### src/rtl/debounce_pkg.sv
// rtl/debounce_pkg.sv - shared types and constants for the debouncer
//
// Purpose : FSM state encoding and the default qualification length.
// Ports   : none (package).

package debounce_pkg;

    typedef enum logic [1:0] {
        LOW       = 2'd0,
        RISE_WAIT = 2'd1,
        HIGH      = 2'd2,
        FALL_WAIT = 2'd3
    } debounce_state_t;

    // 10 ms at 100 MHz.
    localparam int DEBOUNCE_DEFAULT_CYCLES = 1_000_000;

endpackage

### src/rtl/debouncer.sv
// rtl/debouncer.sv - single-input debouncer with level output and edge pulses
//
// Purpose : Accepts a new level on signal_in only after STABLE_CYCLES
//           consecutive equal samples, then emits the filtered level and a
//           one-cycle rise/fall pulse on the same edge.
// Ports   :
//   clk_in      in   1  system clock, posedge
//   reset_n_in  in   1  asynchronous active-low reset
//   signal_in   in   1  already-synchronized raw input, may bounce
//   level_out   out  1  debounced level, registered
//   rise_out    out  1  one-cycle pulse on an accepted 0->1 transition
//   fall_out    out  1  one-cycle pulse on an accepted 1->0 transition

module debouncer
    import debounce_pkg::*;
#(
    parameter int STABLE_CYCLES = DEBOUNCE_DEFAULT_CYCLES
) (
    input  logic clk_in,
    input  logic reset_n_in,
    input  logic signal_in,
    output logic level_out,
    output logic rise_out,
    output logic fall_out
);

    localparam int CNT_W = $clog2(STABLE_CYCLES + 1);
    localparam logic [CNT_W-1:0] CNT_LAST = CNT_W'(STABLE_CYCLES - 1);
    localparam logic [CNT_W-1:0] CNT_ONE  = CNT_W'(1);
    localparam logic [CNT_W-1:0] CNT_ZERO = '0;
    // With a one-sample window the WAIT states are never used.
    localparam bit SINGLE = (STABLE_CYCLES == 1);

    debounce_state_t  state, state_nxt;
    logic [CNT_W-1:0] cnt, cnt_nxt;
    logic             level_nxt;
    logic             rise_nxt;
    logic             fall_nxt;

    always_ff @(posedge clk_in or negedge reset_n_in) begin
        if (!reset_n_in) begin
            state     <= LOW;
            cnt       <= CNT_ZERO;
            level_out <= 1'b0;
            rise_out  <= 1'b0;
            fall_out  <= 1'b0;
        end else begin
            state     <= state_nxt;
            cnt       <= cnt_nxt;
            level_out <= level_nxt;
            rise_out  <= rise_nxt;
            fall_out  <= fall_nxt;
        end
    end

    // cnt holds the number of consecutive candidate samples already taken;
    // the sample that would make it STABLE_CYCLES completes the transition
    // instead of being stored, so cnt stays below STABLE_CYCLES.
    always_comb begin
        state_nxt = state;
        cnt_nxt   = CNT_ZERO;
        level_nxt = level_out;
        rise_nxt  = 1'b0;
        fall_nxt  = 1'b0;

        unique case (state)
            LOW: begin
                if (signal_in) begin
                    if (SINGLE) begin
                        state_nxt = HIGH;
                        level_nxt = 1'b1;
                        rise_nxt  = 1'b1;
                    end else begin
                        state_nxt = RISE_WAIT;
                        cnt_nxt   = CNT_ONE;
                    end
                end
            end

            RISE_WAIT: begin
                if (!signal_in) begin
                    state_nxt = LOW;
                end else if (cnt == CNT_LAST) begin
                    state_nxt = HIGH;
                    level_nxt = 1'b1;
                    rise_nxt  = 1'b1;
                end else begin
                    cnt_nxt = cnt + CNT_ONE;
                end
            end

            HIGH: begin
                if (!signal_in) begin
                    if (SINGLE) begin
                        state_nxt = LOW;
                        level_nxt = 1'b0;
                        fall_nxt  = 1'b1;
                    end else begin
                        state_nxt = FALL_WAIT;
                        cnt_nxt   = CNT_ONE;
                    end
                end
            end

            FALL_WAIT: begin
                if (signal_in) begin
                    state_nxt = HIGH;
                end else if (cnt == CNT_LAST) begin
                    state_nxt = LOW;
                    level_nxt = 1'b0;
                    fall_nxt  = 1'b1;
                end else begin
                    cnt_nxt = cnt + CNT_ONE;
                end
            end

            default: begin
                state_nxt = LOW;
            end
        endcase
    end

    a_cnt_bound: assert property (@(posedge clk_in) disable iff (!reset_n_in)
        cnt < CNT_W'(STABLE_CYCLES));

    a_no_overlap: assert property (@(posedge clk_in) disable iff (!reset_n_in)
        !(rise_out && fall_out));

    a_rise_one_cycle: assert property (@(posedge clk_in) disable iff (!reset_n_in)
        rise_out |=> !rise_out);

    a_fall_one_cycle: assert property (@(posedge clk_in) disable iff (!reset_n_in)
        fall_out |=> !fall_out);

endmodule

### config.mk
export PLATFORM = asap7
export DESIGN_NAME = debouncer
export DESIGN_NICKNAME = d
export VERILOG_FILES = /design/src/rtl/debounce_pkg.sv /design/src/rtl/debouncer.sv
export SDC_FILE = /design/constraint.sdc
export NUM_CORES = 1
export LEC_CHECK = 0
export BUFFER_PORTS_ARGS = -buffer_cell BUFx4_ASAP7_75t_R
export CELL_PAD_IN_SITES_DETAIL_PLACEMENT = 0
export CELL_PAD_IN_SITES_GLOBAL_PLACEMENT = 1
export CORE_UTILIZATION = 30
export CORNER = BC
export DETAILED_ROUTE_END_ITERATION = 8
export PLACE_DENSITY = 0.6
export SYNTH_ARGS = -nofsm -noshare
export SYNTH_HDL_FRONTEND = slang
export SYNTH_SLANG_ARGS = --single-unit
### constraint.sdc
# times in ps, capacitances in fF
create_clock -name clk_in -period 360 [get_ports clk_in]
set_clock_uncertainty 20 [all_clocks]
set_input_delay 18 -clock clk_in [delete_from_list [all_inputs] [get_ports clk_in]]
set_output_delay 18 -clock clk_in [all_outputs]
set_load 2 [all_outputs]
==> flow_summary.toml, run 1 <==
[timing]
min_period_over_period = 0.731
tightestPinTransition_ps = 83.7
slew_headroom = 0.738
hold_violations = 0
max_freq_ghz = 3.80
setup_viol = 0
setup_tns_ps = 0
layout_min_cycle_time_ps = 263
slew_violations = 0
worst_slack_ps = 96.7
rsz0062_at_grt = "no"
fin_hold_ws_ps = 3.89

[clock_tree]
cts_setup_buffers = 0
clk_latency_ps = 38
clk_pin_slew_worst_paths_ps = 35
cts_buffer_depth = 2
ctsRootBufferMaster = "BUFx2"
h-tree-depth = 1
ctsResizeCount = 0
cts_buffers = 3
cts_sinks = 25
tritoncts = "done"

[cells_and_area]
layout-drive-gt1-share = 0.252
multi_input_area_um2 = 7.35
fill_cells = 298
area_delta_synth_final_pct = 20.7
n_antenna_cell = 0
regArea_um2 = 9.48
num-nets-final = 151
finalNonFillerCells = 203

[yosys]
synthFlopType = "DFFASRHQNx1"
syn_avg_cell_area_um2 = 0.159
async_flop_share = 1.00
synthTopCellsByArea = "DFFASRHQNx1 54%, AND3x1 7.5%, NAND2x1 5.5%, XOR2x2 3.6%, OR3x1 3.5%"
synth_cells = 111
ys_seq_elements = 25
syn_area_um2 = 17.6
seq_area_frac_synth = 0.539
synthTopCellsByCount = "25 x DFFASRHQNx1, 15 x AND3x1, 11 x NAND2x1"
synth_top_cell_area_share = 0.539
ys_warn_count = 1
synthDistinctLibCells = 25
yosysTopAreaCell = "DFFASRHQNx1"
yosysMostFrequentCell = "DFFASRHQNx1"

[floorplanning]
dieArea_um2 = 93.3
coreArea_um2 = 57.6
start_util = 0.306
die_h_um = 9.66
io_pins = 6
dieWidth_um = 9.66
rows = 28

[run]
cap_violations = 0

[global_routing]
grt_max_degree = 26
grt_pass1_wl_um = 462
grt.total_usage = 0.0402
first_global_vias = 1076
grt_overflow = 0

[worst_setup_path]
cp_data_required_time_ps = 370
crit_type = "flop to flop"
endpoint_kind = "flop"
arrival_ps = 273
setup.worst_path.start_class = "flop"
cp_max_fo = 8

[routing]
antenna_left = 0
routed_wl_um = 267
drtIter0Drc = 11
first_pass_iters = 3
viasPerCell = 5.41
drc = 0
wire_per_inst_um = 1.32
via_count = 1098

[power]
ir_drop_uv = 1550
p_leak_nw = 8.90
power_density_nw_per_um2 = 5620
fin_total_pwr_w = 0.000119

[run_status]
status = "completed"

[placement]
portBuffers = 5
dp_cells = 193
hpwl_um = 193
gp_congestion = 0.490
place_ws_ps = 100

[worst_hold_path]
min_path_type = "input pin to flop"
[cell usage in the layout (no fill, tap or decap), types with 2 or more instances in the layout]
master       Yosys  layout
DFFASRHQNx1     25      25
TIEHIx1          1      25
AND3x1          15      15
NAND2x1         11      11
INVx1           10      10
BUFx2            2       9
OR3x1            7       7
AND2x2           5       5
BUFx4            0       5
OR4x1            4       4
OAI21x1          4       4
XOR2x2           4       4
OR5x1            3       3
OA21x2           3       3
AND4x1           2       2
OR4x2            2       2
XNOR2x2          2       2
NOR2x1           2       2
OR2x4            2       2
[final timing paths]
| kind | cells after the start | from | slack [ps] | to |
|---|---|---|---|---|
| setup / recovery | 5 | cnt[0] | 97 | cnt[17] |
| max in group asynchronous | 4 | reset_n_in | 293 | cnt[14] |
| hold / removal | 4 | signal_in | 4 | cnt[0] |
| setup reg to reg | 5 | cnt[0] | 97 | cnt[17] |
| min in group asynchronous | 4 | reset_n_in | 4 | cnt[2] |
| hold reg to reg | 2 | cnt[3] | 29 | cnt[3] |
[through the flow]
step	instance area (µm²)	utilization
3_5_place_dp	20.5	0.356
5_1_grt	21.2	0.369
4_1_cts	21.2	0.369
3_3_place_gp	20.5	0.356
6_report	21.2	0.369
2_1_floorplan	18.6	-
[state kept, by name, indices dropped and copies added, names as in the netlist]
signal / flops
fall_out: 1
cnt: 20
rise_out: 1
level_out: 1
state: 2
[worst max-delay path: stages, from the launching register on]
cell and delay (ps):
DFFASRHQNx1 60, OR4x2 42, OR5x1 50, OR4x1 39
XOR2x2 27, AND2x2 14
[where the power goes]
part	switching, W	total, W	leakage [nW]	internal [W]
Combinational	0.00000714	0.0000109	6.18	0.00000371
Sequential	0.00000129	0.0000603	2.52	0.0000590
Clock	0.0000348	0.0000482	0.196	0.0000134
[final cells by class]
type,instances,area share
Sequential cell,25,0.446
Multi-Input combinational cell,72,0.346
Tap cell,56,0.0769
Tie cell,25,0.0515
Timing Repair Buffer,11,0.0446
Inverter,10,0.0206
Clock buffer,3,0.0103
Clock inverter,1,0.00412
[what timing repair did]
item	in CTS	in global routing
setup endpoints to repair	0	0
hold buffers	6	0
endpoints found under the hold margin	30	0
[cell families (layout without fill, tap and decap cells)]
| family | count (synthesis) | after routing | share of synthesized area |
|---|---|---|---|
| buffers and inverters | 13 | 25 | 0.0414 |
| other | 1 | 25 | 0.00249 |
| xor gates and xnor gates | 6 | 6 | 0.0547 |
| DFF | 25 | 25 | 0.539 |
| and+or+nand+nor | 57 | 57 | 0.307 |
| AOI/OAI and AO/OA | 9 | 9 | 0.0555 |
[metal layers]
layer | vias up | GRT usage | wire length [µm]
M1 | 425 | - | -
M2 | 633 | 0.0804 | 106
M3 | 30 | 0.0859 | 141
M4 | 10 | 0.0109 | 11
M5 | 0 | 0.0184 | 8
M6 | 0 | 0 | 0
M7 | - | 0 | 0
Note: power is estimated with default switching activity, not from simulation.
==> run 2, diff against run 1 <==
--- a/config.mk
+++ b/config.mk
@@ -11,7 +11,7 @@
 export CORE_UTILIZATION = 30
 export CORNER = BC
 export DETAILED_ROUTE_END_ITERATION = 8
-export PLACE_DENSITY = 0.6
+export PLACE_DENSITY = 0.61
 export SYNTH_ARGS = -nofsm -noshare
 export SYNTH_HDL_FRONTEND = slang
 export SYNTH_SLANG_ARGS = --single-unit
==> constraint.sdc (replaced) <==
# times in ps, capacitances in fF
create_clock -name clk_in -period 240 [get_ports clk_in]
set_clock_uncertainty 20 [all_clocks]
set_input_delay 12 -clock clk_in [delete_from_list [all_inputs] [get_ports clk_in]]
set_output_delay 12 -clock clk_in [all_outputs]
set_load 2 [all_outputs]
==> flow_summary.toml, run 2 (synthesis results as in run 1) <==
[cells_and_area]
fin_area_um2 = 22.5
area_delta_synth_final_pct = 28.0
n_antenna_cell = 0
num-nets-final = 164
final_cell_mix = "25 x DFFASRHQNx1, 25 x TIEHIx1, 15 x AND3x1"
largest_reg_flops = 20
reg.largest.list = "cnt (20), state (2)"
max_flop_register = "cnt"
layout-drive-gt1-share = 0.313

[timing]
slew_headroom = 0.746
setup_viol = 0
slew_violations = 0
tightestPinTransition_ps = 81.3
rsz0062_at_grt = "yes"
min_period_over_period = 0.998
layout_min_cycle_time_ps = 240
hold_violations = 0
max_freq_ghz = 4.17

[power]
p_leak_nw = 10.9
p_clk_frac = 0.465
p_comb_frac = 0.093
p_switching_w = 0.0000619
ir_drop_uv = 3180
power_density_nw_per_um2 = 9000
fin_total_pwr_w = 0.000203
sw_frac_of_total = 0.305
internal-power_w = 0.000141
seqPwrFrac = 0.442

[routing]
drt-m2-wl_um = 119
drc = 0
wl_m4_um = 14
viasPerCell = 5.37
drtIter0Drc = 14
antenna_left = 0
routed_wl_um = 278
via_count = 1159
first_pass_iters = 2
wire_per_inst_um = 1.29
wl_m3_um = 139

[worst_setup_path]
endpoint_kind = "flop"
reg2reg_depth = 6
reg2reg_from = "cnt[3]"
arrival_ps = 245
crit_type = "flop to flop"
setup.worst_path.start_class = "flop"
cp_max_fo = 6
cp_data_required_time_ps = 245
r2r_slack_ps = 0.4
r2r-end = "cnt[15]"

[run_status]
status = "completed"

[floorplanning]
dieWidth_um = 9.66
coreArea_um2 = 57.6
io_pins = 6
dieArea_um2 = 93.3
rows = 28
start_util = 0.306
die_h_um = 9.66

[placement]
hpwl_um = 196
portBuffers = 5
gp_congestion = 0.498
placed_area_um2 = 21.2

[clock_tree]
clk_latency_ps = 37
cts_buffers = 3
h-tree-depth = 1
ctsResizeCount = 0
tritoncts = "done"
clk_pin_slew_worst_paths_ps = 32
ctsRootBufferMaster = "BUFx2"
cts_sinks = 25
cts_buffer_depth = 2

[global_routing]
grt.total_usage = 0.0396
grt_overflow = 0
grt_pass1_wl_um = 459
first_global_vias = 1066
grt_max_degree = 26

[run]
cap_violations = 0

[worst_hold_path]
min_path_type = "input pin to asynchronous set/reset pin"
-- run 2: worst max-delay path: stages, from the launching register on --
cell	delay, ps
DFFASRHQNx1	48
OR4x2	39
OR5x1	41
BUFx3	20
OR4x1	30
NAND2x1	9
AND3x1	20
-- run 2: metrics by stage --
stage	setup WS [ps]	hold WS, ps	cells	setup TNS, ps	utilization
after floorplan	-8.25	-24.9	135	-18.9	-
final	0.365	0.978	216	0	0.391
after global routing	-4.28	1.92	216	-15.6	0.391
after detailed placement	2.75	1.82	201	0	0.368
after global placement	4.07	1.43	201	0	0.368
after CTS	-0.614	1.43	212	-1.06	0.385
-- run 2: cell type report --
type	count	area (µm²)
fillers	296	35.0
flip-flops and latches	25	9.48
multi-input cells	72	7.35
repair buffers	24	2.08
well taps	56	1.63
tie cells	25	1.09
clock buffers	4	0.452
inverters	10	0.437
-- run 2: worst max-delay path by stage --
| stage | startpoint | endpoint | slack (ps) | cells after the start |
|---|---|---|---|---|
| 4_1_cts | cnt[2] | cnt[17] | -0.6 | 5 |
| 2_1_floorplan | cnt[0] | cnt[17] | -8 | 6 |
| 3_5_place_dp | cnt[3] | cnt[17] | 3 | 5 |
| 3_3_place_gp | cnt[1] | cnt[10] | 4 | 5 |
| 6_report | cnt[3] | cnt[15] | 0.4 | 6 |
| 5_1_grt | cnt[3] | cnt[15] | -4 | 6 |
-- run 2: power groups by stage --
stage | logic, W | clock network (W) | registers (W)
finish | 0.0000189 | 0.0000944 | 0.0000895
global route | 0.0000200 | 0.000100 | 0.0000896
CTS | 0.0000188 | 0.0000959 | 0.0000895
detailed placement | 0.0000167 | 0 | 0.0000925
global placement | 0.0000167 | 0 | 0.0000925
floorplan | 0.0000102 | 0 | 0.0000932
-- run 2: layer usage --
layer	share of wire	global-route usage
M2	0.43	0.0904
M3	0.50	0.0772
M4	0.050	0.0118
M5	0.018	0.0137
M6	0	0
M7	0	0
-- run 2: repair_timing --
item                       CTS  global route
hold buffers                 6             0
hold endpoints to repair    31             0
setup endpoints to repair    3             9
setup buffers                1             4
pin swaps                    1             4
==> run 3, diff against run 2 <==
--- a/config.mk
+++ b/config.mk
@@ -11,7 +11,8 @@
 export CORE_UTILIZATION = 30
 export CORNER = BC
 export DETAILED_ROUTE_END_ITERATION = 8
-export PLACE_DENSITY = 0.61
+export PLACE_DENSITY = 0.6
+export SLEW_MARGIN = 20
 export SYNTH_ARGS = -nofsm -noshare
 export SYNTH_HDL_FRONTEND = slang
 export SYNTH_SLANG_ARGS = --single-unit
==> constraint.sdc (replaced) <==
# times in ps, capacitances in fF
create_clock -name clk_in -period 300 [get_ports clk_in]
set_clock_uncertainty 20 [all_clocks]
set_input_delay 15 -clock clk_in [delete_from_list [all_inputs] [get_ports clk_in]]
set_output_delay 15 -clock clk_in [all_outputs]
set_load 2 [all_outputs]
==> flow_summary.toml, run 3 (synthesis results as in run 1) <==
[cells_and_area]
final_cell_mix = "25 x DFFASRHQNx1, 25 x TIEHIx1, 15 x AND3x1"
area_delta_synth_final_pct = 20.7
largest_reg_flops = 20
reg.largest.list = "cnt (20), state (2)"
fill_cells = 306
n_antenna_cell = 0
fin_util = 0.369
num-nets-final = 151
finalNonFillerCells = 203
max_flop_register = "cnt"
layout-drive-gt1-share = 0.252

[worst_setup_path]
arrival_ps = 273
slowest_delay_ps = 60
setup.worst_path.start_class = "flop"
cp_data_required_time_ps = 309
cp_max_fo = 8
cp_num_buf_inv = 0
crit_family = "simple AND/OR/NAND/NOR gates"
path_cells = "OR4x2, OR5x1, OR4x1, XOR2x2, AND2x2"
r2r_slack_ps = 37
cp_slowest_cell = "DFFASRHQNx1"
crit_type = "flop to flop"
endpoint_kind = "flop"

[clock_tree]
h-tree-depth = 1
cts_buffers = 3
cts_buffer_depth = 2
ctsRootBufferMaster = "BUFx2"
clk_pin_slew_worst_paths_ps = 34
tritoncts = "done"
cts_setup_buffers = 0
clk_latency_ps = 38
cts_sinks = 25

[routing]
wl_m3_um = 145
first_pass_iters = 2
drc = 0
via_count = 1132
wire_per_inst_um = 1.34
drt-m2-wl_um = 109
routed_wl_um = 273
wl_m4_um = 11
antenna_left = 0
viasPerCell = 5.58
drtIter0Drc = 21

[global_routing]
m3_usage = 0.0862
grt_most_used_layer = "M3"
m2_usage = 0.0825
grt_pass1_wl_um = 465
first_global_vias = 1068
grt.total_usage = 0.0402
grt_max_degree = 26
grt_overflow = 0
gr-usage-m4 = 0.00952

[floorplanning]
dieArea_um2 = 93.3
die_h_um = 9.66
rows = 28
coreArea_um2 = 57.6
io_pins = 6
dieWidth_um = 9.66
start_util = 0.306

[run_status]
status = "completed"

[placement]
hpwl_um = 195
portBuffers = 5
gp_congestion = 0.490
dp_cells = 193

[run]
cap_violations = 0

[timing]
layout_min_cycle_time_ps = 263
max_freq_ghz = 3.80
tightestPinTransition_ps = 80.7
slew_violations = 0
setup_viol = 0
slew_headroom = 0.748
setup_tns_ps = 0
hold_violations = 0
min_period_over_period = 0.878
rsz0062_at_grt = "no"

[worst_hold_path]
min_path_type = "input pin to flop"

[power]
power_density_nw_per_um2 = 6740
fin_total_pwr_w = 0.000143
p_leak_nw = 8.90
ir_drop_uv = 1860
[run 3: what timing repair did]
action,4_1_cts,5_1_grt
hold buffers,6,0
resized for setup,0,0
hold endpoints to repair,31,0
[run 3: final timing paths]
kind                                  from  endpoint  depth (start not counted)
worst max-delay path                cnt[0]   cnt[17]                          5
worst min-delay path             signal_in  fall_out                          5
worst max register to register      cnt[0]   cnt[17]                          5
worst min register to register      cnt[3]    cnt[3]                          2
max in group asynchronous       reset_n_in   cnt[16]                          4
min in group asynchronous       reset_n_in    cnt[2]                          4
[run 3: final cells by class]
type	instances	area, µm²	share of cell area
multi-input cells	72	7.35	0.346
clock inverters	1	0.0875	0.00412
inverters	10	0.437	0.0206
repair buffers	11	0.948	0.0446
flip-flops and latches	25	9.48	0.446
well taps	56	1.63	0.0769
clock buffers	3	0.219	0.0103
tie cells	25	1.09	0.0515
[run 3: power by group]
group | total, W | switching, W | internal [W]
logic | 0.0000131 | 0.00000862 | 0.00000445
clock network | 0.0000578 | 0.0000416 | 0.0000162
registers | 0.0000724 | 0.00000160 | 0.0000708
total | 0.000143 | 0.0000518 | 0.0000914
[run 3: stage by stage]
step,setup WS [ps],hold slack [ps],area [µm²]
after global placement,42.0,5.14,20.5
after floorplan,48.3,-21.9,18.6
after global routing,30.6,0.803,21.2
final,36.6,1.55,21.2
after detailed placement,39.8,4.98,20.5
after CTS,36.6,0.0715,21.2
[run 3: worst register-to-register path, stage by stage (launching register included)]
cell and delay [ps]:
DFFASRHQNx1 60, OR4x2 43, OR5x1 51, OR4x1 40, XOR2x2 28, AND2x2 14
[run 3: layer usage]
metal / vias to the layer above / part of all wire
M1: 425 / -
M4: 10 / 0.040
M2: 657 / 0.40
M7: - / 0
M6: 0 / 0
M5: 0 / 0.029
M3: 40 / 0.53
